[src/rtl/param_serial_adder.sv]
// param_serial_adder: bit-serial ripple adder, one operand bit per clock, valid/ready handshakes
module param_serial_adder #(
  parameter int WIDTH = 8
) (
  input  logic             clk,
  input  logic             rst_n,
  input  logic             in_valid,
  output logic             in_ready,
  input  logic [WIDTH-1:0] a,
  input  logic [WIDTH-1:0] b,
  output logic [WIDTH-1:0] sum,
  output logic             carry_out,
  output logic             out_valid,
  input  logic             out_ready,
  output logic             busy
);
  localparam int CW = $clog2(WIDTH + 1);
  localparam logic [CW-1:0] LAST = CW'(WIDTH - 1);
  typedef enum logic [1:0] {IDLE, RUN, DONE} state_t;
  state_t state;
  logic [WIDTH-1:0] sa, sb, res;
  logic [CW-1:0] cnt;
  logic c, s, co;
  assign s  = sa[0] ^ sb[0] ^ c;
  assign co = (sa[0] & sb[0]) | (c & (sa[0] ^ sb[0]));
  // accept operands, ripple one bit per RUN edge LSB first, hold the result until handed off
  always_ff @(posedge clk or negedge rst_n) begin
    if (!rst_n) begin
      state     <= IDLE;
      sa        <= '0;
      sb        <= '0;
      res       <= '0;
      c         <= 1'b0;
      cnt       <= '0;
      sum       <= '0;
      carry_out <= 1'b0;
      out_valid <= 1'b0;
      in_ready  <= 1'b1;
      busy      <= 1'b0;
    end else begin
      case (state)
        IDLE: if (in_valid) begin
          sa       <= a;
          sb       <= b;
          c        <= 1'b0;
          cnt      <= '0;
          state    <= RUN;
          in_ready <= 1'b0;
          busy     <= 1'b1;
        end
        RUN: begin
          sa  <= sa >> 1;
          sb  <= sb >> 1;
          c   <= co;
          res <= {s, res[WIDTH-1:1]};
          cnt <= cnt + 1'b1;
          if (cnt == LAST) begin
            state     <= DONE;
            sum       <= {s, res[WIDTH-1:1]};
            carry_out <= co;
            out_valid <= 1'b1;
          end
        end
        DONE: if (out_ready) begin
          state     <= IDLE;
          out_valid <= 1'b0;
          in_ready  <= 1'b1;
          busy      <= 1'b0;
        end
        default: state <= IDLE;
      endcase
    end
  end
endmodule

[config.mk]
export PLATFORM = ihp-sg13g2
export DESIGN_NAME = param_serial_adder
export DESIGN_NICKNAME = d
export VERILOG_FILES = /design/src/rtl/param_serial_adder.sv
export SDC_FILE = /design/constraint.sdc
export NUM_CORES = 1
export LEC_CHECK = 0
export BUFFER_PORTS_ARGS = -buffer_cell sg13g2_buf_2
export CAP_MARGIN = 25
export CORE_ASPECT_RATIO = 1.5
export CORE_UTILIZATION = 30
export DETAILED_ROUTE_END_ITERATION = 7
export MAX_ROUTING_LAYER = Metal4
export PLACE_DENSITY = 0.47
export SETUP_SLACK_MARGIN = 0.15
export SLEW_MARGIN = 20
export SYNTH_ARGS = -nofsm -noshare
export SYNTH_HDL_FRONTEND = slang
export SYNTH_SLANG_ARGS = --single-unit
[constraint.sdc]
create_clock -name clk -period 1.1 [get_ports clk]
set_clock_uncertainty 0.15 [all_clocks]
set_input_delay 0.11 -clock clk [delete_from_list [all_inputs] [get_ports clk]]
set_output_delay 0.11 -clock clk [all_outputs]
set_load 0.01 [all_outputs]
==> results.yml, run 1 <==
outcome:
  status: "complete, no violations"
floorplanning:
  pin_count: 32
  die_width_um: 123
  dieArea_mm2: 0.0204
  nWellTaps: 0
  initial_core_util: 0.309
  core_mm2: 0.0112
  row_count: 34
  die_h_um: 166
timing:
  hold_viol: 0
  min_period_ns: 1.05
  timing.final.ws_setup_ns: 0.0463
  worst_pin_slew_ns: 0.174
  drv_fanout: 0
  fin_crit_sh: 0.958
  setup_violations: 0
  drv_slew: 0
  maxSlewHeadroom: 0.931
  rsz0062_at_grt: "true"
  clock.fmax_mhz: 949
placed_design:
  dp.cells: 187
  io_buffers: 31
  hpwlAfterDp_um: 4330
  place_congestion: 0.597
  dp_slack_ns: -0.0604
synthesis:
  synth_most_common_cell: "mux2_1"
  synth_top_cell_by_area: "dfrbpq_1"
  ys_types: 22
  synthTopCellsByCount: "47 x mux2_1, 42 x dfrbpq_1, 12 x o21ai_1"
  synth-seq-cells: 42
  netlist_area_mm2: 0.00345
  ys.flop_type: "dfrbpq_1"
  ys_seq_area_frac: 0.596
  netlist_top_cells_area: "dfrbpq_1 60%, mux2_1 25%, o21ai_1 3.2%"
  syn_nets: 164
  yosysTopAreaCellShare: 0.596
  ys_warn_count: 1
  synth_cells: 144
  syn_area_per_cell_um2: 24.0
worst_setup_path:
  critPathArrivalTime_ns: 1.01
  crit_required_ns: 1.06
  cp-end-kind: "register"
  critPathMaxFanout: 7
  path_class: "register to register"
  rrSetupSlack_ns: 0.05
  start_kind: "register"
drt:
  drtIter0Drc: 42
  detail_route.wl_per_cell_um: 25.8
  drcViolationCount: 0
  dr.pass1.iters: 4
  vias: 1274
  wl_um: 5870
  antenna_left: 0
  vias_per_cell: 5.61
min_path:
  hp-class: "primary input to register"
grt:
  grt_max_degree: 9
  grt_overflow: 0
  grt_pass1_wl_um: 9190
  grt_pass1_vias: 1413
  grtUsageTotal: 0.0576
  antenna_found_initial: 0
cells_and_area:
  fillers: 686
  fin_nets: 242
  drive_gt1_frac: 0.304
  diodes: 0
  area_growth_pct: 31.3
  fin_cells: 227
power_and_ir_drop:
  power.density_mw_per_mm2: 1330
  power.leakage_nw: 448
  ir_drop_v: 0.00642
  finalPower_w: 0.00605
job:
  cap_violations: 0
clock_network:
  clock-sinks: 42
  h-tree-depth: 3
  cts_tree: "built"
  cts_buffer_depth: 2
  cts-root-buf: "buf_4"
  cts_buffers: 9
  clk_latency_ns: 0.23
  clkTransAtPathRegs_ns: 0.05
-- cell families (layout without fill, tap and decap cells) --
| logic type | Yosys count | count (layout) | share of synthesized area |
|---|---|---|---|
| compound gates | 17 | 17 | 0.0483 |
| xor+xnor | 2 | 2 | 0.00841 |
| simple gates | 23 | 23 | 0.0599 |
| buf+inv | 13 | 96 | 0.0405 |
| flops | 42 | 42 | 0.596 |
| mux | 47 | 47 | 0.247 |
-- worst max-delay path, stage by stage, from the launching register on --
cell      delay [ns]
dfrbpq_2        0.19
nand2b_1        0.10
buf_8           0.10
or3_2           0.23
mux2_1          0.16
-- registers in the layout, indices dropped and copies added, names as in the netlist --
name       count
c              1
in_ready       1
state          2
cnt            4
res            7
busy           1
sum            8
out_valid      1
sb             8
carry_out      1
sa             8
-- where the power goes --
| part | switching (W) | total, W | internal (W) |
|---|---|---|---|
| logic | 0.000693 | 0.00211 | 0.00142 |
| clock network | 0.000346 | 0.000674 | 0.000327 |
| registers | 0.000262 | 0.00326 | 0.00300 |
-- layer usage --
metal	up-vias	global-route usage	wire (µm)
Metal5	-	-	0
Metal3	8	0.0588	2410
Metal1	698	-	-
Metal2	568	0.112	3400
Metal4	0	0.00159	53
-- layout by cell type (no fill, tap or decap), drive strengths merged --
master	count
nor2	2
or3	1
a22oi	1
nand3	1
dlygate4sd3	11
a21o	3
mux2	47
xnor2	2
and2	1
buf	73
a21oi	1
nand2b	5
nand2	5
o21ai	12
inv	12
or2	2
nor3	3
nor2b	3
dfrbpq	42
-- path summary, 6_finish.rpt --
check	start	end	cells after the start
min reg2reg	busy	busy	2
min	a[2]	sa[2]	3
min in group asynchronous	rst_n	state[1]	2
max in group asynchronous	rst_n	sum[5]	3
max reg2reg	state[1]	sum[5]	4
max	state[1]	sum[5]	4
-- area by class of cell --
type | count | area, µm² | share of cell area
flip-flops and latches | 42 | 2070 | 0.456
multi-input cells | 89 | 1270 | 0.280
repair buffers | 74 | 994 | 0.219
clock buffers | 10 | 138 | 0.0304
clock inverters | 6 | 32.7 | 0.00720
inverters | 6 | 32.7 | 0.00720
-- what timing repair did --
item	4_1_cts	5_1_grt
hold buffers	5	6
setup buffers	6	7
gates resized for setup	11	12
pin swaps	2	5
endpoints found under the hold margin	13	6
setup endpoints to repair	35	38
-- through the flow --
step / cell area [µm²] / setup TNS (ns) / hold slack, ns / utilization
floorplan: 3540 / 0 / 0.0289 / -
global placement: 3900 / -0.121 / 0.118 / 0.349
detailed placement: 3900 / -0.646 / 0.129 / 0.349
CTS: 4260 / 0 / 0.000522 / 0.382
global route: 4530 / -0.00205 / 0.00544 / 0.406
finish: 4530 / 0 / 0.0169 / 0.406
Note: power is estimated with default switching activity, not from simulation.
==> inputs of run 2 (changes only) <==
clock period = 1 ns   (was 1.1 ns; I/O delays follow)
==> run 2 against run 1 <==
  * Via count increased by 4.4%
  * Global-route usage increased by 0.36 points
  * Highest routed layer unchanged
  * The flow now finishes with violations (hold timing, setup timing)
  * Final cell count increased by 5.3%
  * Worst setup slack got worse by 0.10 ns
  * Wire length increased by 5.2%
==> results.yml, run 2 (same netlist as run 1, synthesis figures left out) <==
worst_setup_path:
  critPathArrivalTime_ns: 1.01
  path_class: "register to register"
  critPathMaxFanout: 5
  r2r-end: "out_valid"
  reg2reg_from: "cnt[2]"
  r2r_cells: 4
  start_kind: "register"
  rrSetupSlack_ns: -0.06
  crit_required_ns: 0.95
  cp-end-kind: "register"
drt:
  drtIter0Drc: 82
  dr.pass1.iters: 4
  antenna_left: 0
  vias: 1330
  drcViolationCount: 0
  vias_per_cell: 5.56
  wl_um: 6170
  detail_route.wl_per_cell_um: 25.8
job:
  cap_violations: 0
timing:
  fin_crit_sh: 1.06
  maxSlewHeadroom: 0.938
  drv_slew: 0
  setup_tns_ns: -0.439
  rsz0062_at_grt: "true"
  clock.fmax_mhz: 946
  timing.final.ws_setup_ns: -0.0572
  setup_violations: 23
  drv_fanout: 0
  hold_viol: 1
  fin_hold_ws_ns: -0.0127
  worst_pin_slew_ns: 0.154
  min_period_ns: 1.06
power_and_ir_drop:
  finalPower_w: 0.00669
  ir_drop_v: 0.00885
  power.leakage_nw: 438
  power.density_mw_per_mm2: 1410
grt:
  grtUsageTotal: 0.0612
  grt_pass1_wl_um: 9890
  grt_pass1_vias: 1486
  grt_max_degree: 9
  grt_overflow: 0
  antenna_found_initial: 0
floorplanning:
  pin_count: 32
  die_width_um: 123
  row_count: 34
  initial_core_util: 0.309
  dieArea_mm2: 0.0204
  nWellTaps: 0
  die_h_um: 166
  core_mm2: 0.0112
cells_and_area:
  top_regs: "sa x8, sb x8, sum x8"
  drive_gt1_frac: 0.318
  area_growth_pct: 37.6
  layout_common_cells: "47 x mux2_1, 37 x dfrbpq_1, 37 x buf_2"
  fin_cells: 239
  final_common_cell: "mux2_1"
  diodes: 0
  fin_nets: 254
  fillers: 678
placed_design:
  hpwlAfterDp_um: 4610
  dp.cells: 198
  place_congestion: 0.591
  io_buffers: 31
  dp_slack_ns: -0.0312
min_path:
  worstHoldEndpoint: "sa[7]"
  min_delay_path_depth: 4
  hp-class: "primary input to register"
  hold_start: "in_valid"
clock_network:
  cts_tree: "built"
  clock-sinks: 42
  cts_buffers: 9
  cts_buffer_depth: 2
  clkTransAtPathRegs_ns: 0.04
  h-tree-depth: 3
  clk_latency_ns: 0.23
  cts-root-buf: "buf_4"
outcome:
  status: "finished with violations"
  failed_checks: "hold timing, setup timing"
-- run 2: repair_timing --
action / 4_1_cts / 5_1_grt
gates resized for setup: 13 / 14
hold buffers: 14 / 2
setup buffers: 5 / 4
pin swaps: 5 / 4
endpoints found under the hold margin: 16 / 3
setup endpoints to repair: 42 / 43
-- run 2: critical path, stage by stage, from the launching register on --
cell,delay (ns)
dfrbpq_2,0.20
nand3_1,0.15
or3_2,0.26
buf_8,0.10
a22oi_1,0.07
-- run 2: cell type report --
| type | count | area, µm² | area share |
|---|---|---|---|
| multi-input combinational | 89 | 1280 | 0.270 |
| clock buffer | 10 | 138 | 0.0290 |
| inverter | 6 | 32.7 | 0.00687 |
| sequential | 42 | 2070 | 0.435 |
| timing repair buffer | 86 | 1200 | 0.252 |
| clock inverter | 6 | 32.7 | 0.00687 |
-- run 2: worst max-delay path by stage --
stage | start | endpoint | slack [ns] | depth (start not counted)
after global routing | cnt[2] | out_valid | -0.11 | 4
after global placement | state[0] | sum[2] | -0.02 | 5
after floorplan | cnt[0] | sum[7] | -0.01 | 3
after CTS | state[1] | sb[3] | -0.04 | 5
final | cnt[2] | out_valid | -0.06 | 4
after detailed placement | state[0] | sb[4] | -0.03 | 5
-- run 2: stage by stage --
stage / util / cell area (µm²)
floorplan: - / 3540
global placement: 0.361 / 4030
detailed placement: 0.361 / 4030
CTS: 0.410 / 4570
global route: 0.426 / 4750
finish: 0.426 / 4750
-- run 2: per-layer routing --
layer / wire length, µm / global-route usage / share of wire / vias up
Metal5: 0 / - / 0 / -
Metal4: 28 / 0 / 0.0045 / 0
Metal3: 2350 / 0.0600 / 0.38 / 8
Metal2: 3790 / 0.124 / 0.61 / 598
Metal1: - / - / - / 724
-- run 2: where the power goes --
| part | internal, W | switching, W |
|---|---|---|
| combinational | 0.00159 | 0.000772 |
| clock | 0.000359 | 0.000381 |
| sequential | 0.00330 | 0.000294 |
==> inputs of run 3 (changes only) <==
--- a/constraint.sdc
+++ b/constraint.sdc
@@ -4,2 +4,2 @@
 set_output_delay 0.1 -clock clk [all_outputs]
-set_load 0.01 [all_outputs]
+set_load 0.1 [all_outputs]
==> run 3 against run 2 <==
  * The run still ends with hold timing, setup timing unresolved
  * Via count about the same
  * Clock power increased by 3.0%
  * Highest routed layer unchanged
  * Combinational power increased by 27%
  * Maximum frequency increased by 2.0%
  * Flip-flop and latch count unchanged
  * Largest cell class unchanged
  * Total power increased by 11%
  * Clock-buffer cell count unchanged
  * Register-to-register slack improved by 0.02 ns
  * Critical path depth increased by 1
  * Core utilization increased by 0.67 points
  * Wire length increased by 0.34%
==> results.yml, run 3 (same netlist as run 1, synthesis figures left out) <==
outcome:
  status: "finished with violations"
  failed_checks: "hold timing, setup timing"
clock_network:
  clk_latency_ns: 0.24
  cts-root-buf: "buf_4"
  h-tree-depth: 3
  cts_buffers: 9
  clock-sinks: 42
  cts_buffer_depth: 2
  cts_tree: "built"
  clkTransAtPathRegs_ns: 0.05
drt:
  wl_um: 6190
  detail_route.wl_per_cell_um: 25.6
  vias_per_cell: 5.50
  drtIter0Drc: 58
  dr.pass1.iters: 4
  drcViolationCount: 0
  vias: 1331
  antenna_left: 0
cells_and_area:
  fin_util: 0.432
  top_regs: "sa x8, sb x8, sum x8"
  fillers: 663
  multi_input_area_mm2: 0.00128
  fin_cells: 242
  drive_gt1_frac: 0.368
  fin_nets: 257
  layout_common_cells: "47 x mux2_1, 29 x buf_2, 25 x dfrbpq_1"
  seq_area_mm2: 0.00209
  fin_area_mm2: 0.00483
  final_common_cell: "mux2_1"
  diodes: 0
  area_growth_pct: 39.8
worst_setup_path:
  reg2reg_from: "state[1]"
  r2r_cells: 5
  cp-end-kind: "register"
  r2r-end: "carry_out"
  critPathArrivalTime_ns: 1.01
  start_kind: "register"
  path_class: "register to register"
  crit_required_ns: 0.97
  rrSetupSlack_ns: -0.04
  critPathMaxFanout: 5
grt:
  grt_overflow: 0
  grt_max_degree: 9
  grtUsageTotal: 0.0616
  grt_pass1_vias: 1527
  antenna_found_initial: 0
  grt_pass1_wl_um: 9900
timing:
  fin_hold_ws_ns: -0.0134
  rsz0062_at_grt: "true"
  min_period_ns: 1.04
  hold_viol: 1
  worst_pin_slew_ns: 0.227
  fin_crit_sh: 1.04
  maxSlewHeadroom: 0.909
  setup_violations: 20
  drv_slew: 0
  clock.fmax_mhz: 965
  drv_fanout: 0
  timing.final.ws_setup_ns: -0.0368
floorplanning:
  initial_core_util: 0.309
  pin_count: 32
  row_count: 34
  nWellTaps: 0
  core_mm2: 0.0112
  dieArea_mm2: 0.0204
  die_h_um: 166
  die_width_um: 123
placed_design:
  dp.cells: 198
  placed_area_mm2: 0.00394
  hpwlAfterDp_um: 4630
  io_buffers: 31
  place_congestion: 0.598
job:
  cap_violations: 0
power_and_ir_drop:
  ir_drop_v: 0.00920
  power.density_mw_per_mm2: 1530
  power.leakage_nw: 437
min_path:
  worstHoldEndpoint: "sa[7]"
  min_delay_path_depth: 4
  hold_start: "in_valid"
  hp-class: "primary input to register"
[run 3: cell count changes in the layout (fill, tap and decap cells not counted), sizes merged]
cell / before / now
dlygate4sd3: 16 / 18
buf: 80 / 81
[run 3: timing repair]
| item | 4_1_cts | 5_1_grt |
|---|---|---|
| setup buffers | 5 | 5 |
| endpoints found under the hold margin | 19 | 3 |
| gates resized for setup | 38 | 24 |
| hold buffers | 16 | 2 |
| endpoints found under the setup margin | 54 | 54 |
| pin swaps | 4 | 10 |
[run 3: power by group]
| group | switching [W] | internal, W |
|---|---|---|
| clock | 0.000403 | 0.000360 |
| combinational | 0.00133 | 0.00166 |
| sequential | 0.000315 | 0.00333 |
[run 3: per-layer routing]
metal / GRT usage / wire [µm] / vias to the layer above
Metal4: 0 / 15 / 0
Metal2: 0.125 / 3740 / 597
Metal3: 0.0600 / 2440 / 4
Metal1: - / - / 730
Metal5: - / 0 / -
[run 3: critical path, cell delays in order, from the launching register on]
cell and delay, ns:
dfrbpq_2 0.19, nand2b_2 0.12, buf_2 0.10, nor3_2 0.11, buf_8 0.11, mux2_1 0.15
[run 3: cell type report]
type,instances,share of cell area
clock inverters,6,0.00677
inverters,6,0.00714
repair buffers,89,0.259
multi-input cells,89,0.266
flip-flops and latches,42,0.433
clock buffers,10,0.0286
[run 3: per-stage QoR]
stage / power (W) / setup slack [ns] / setup TNS [ns]
floorplan: 0.00569 / -0.0165 / -0.111
global placement: 0.00605 / -0.0646 / -0.470
detailed placement: 0.00610 / -0.103 / -1.13
CTS: 0.00729 / -0.0514 / -0.789
global route: 0.00777 / -0.0744 / -1.45
finish: 0.00741 / -0.0368 / -0.453
[run 3: worst max path at each step]
stage	endpoint	from	slack [ns]
CTS	sb[3]	state[1]	-0.05
finish	carry_out	state[1]	-0.04
detailed placement	out_valid	state[0]	-0.10
global placement	out_valid	state[0]	-0.06
global route	out_valid	state[1]	-0.07
floorplan	carry_out	cnt[0]	-0.02
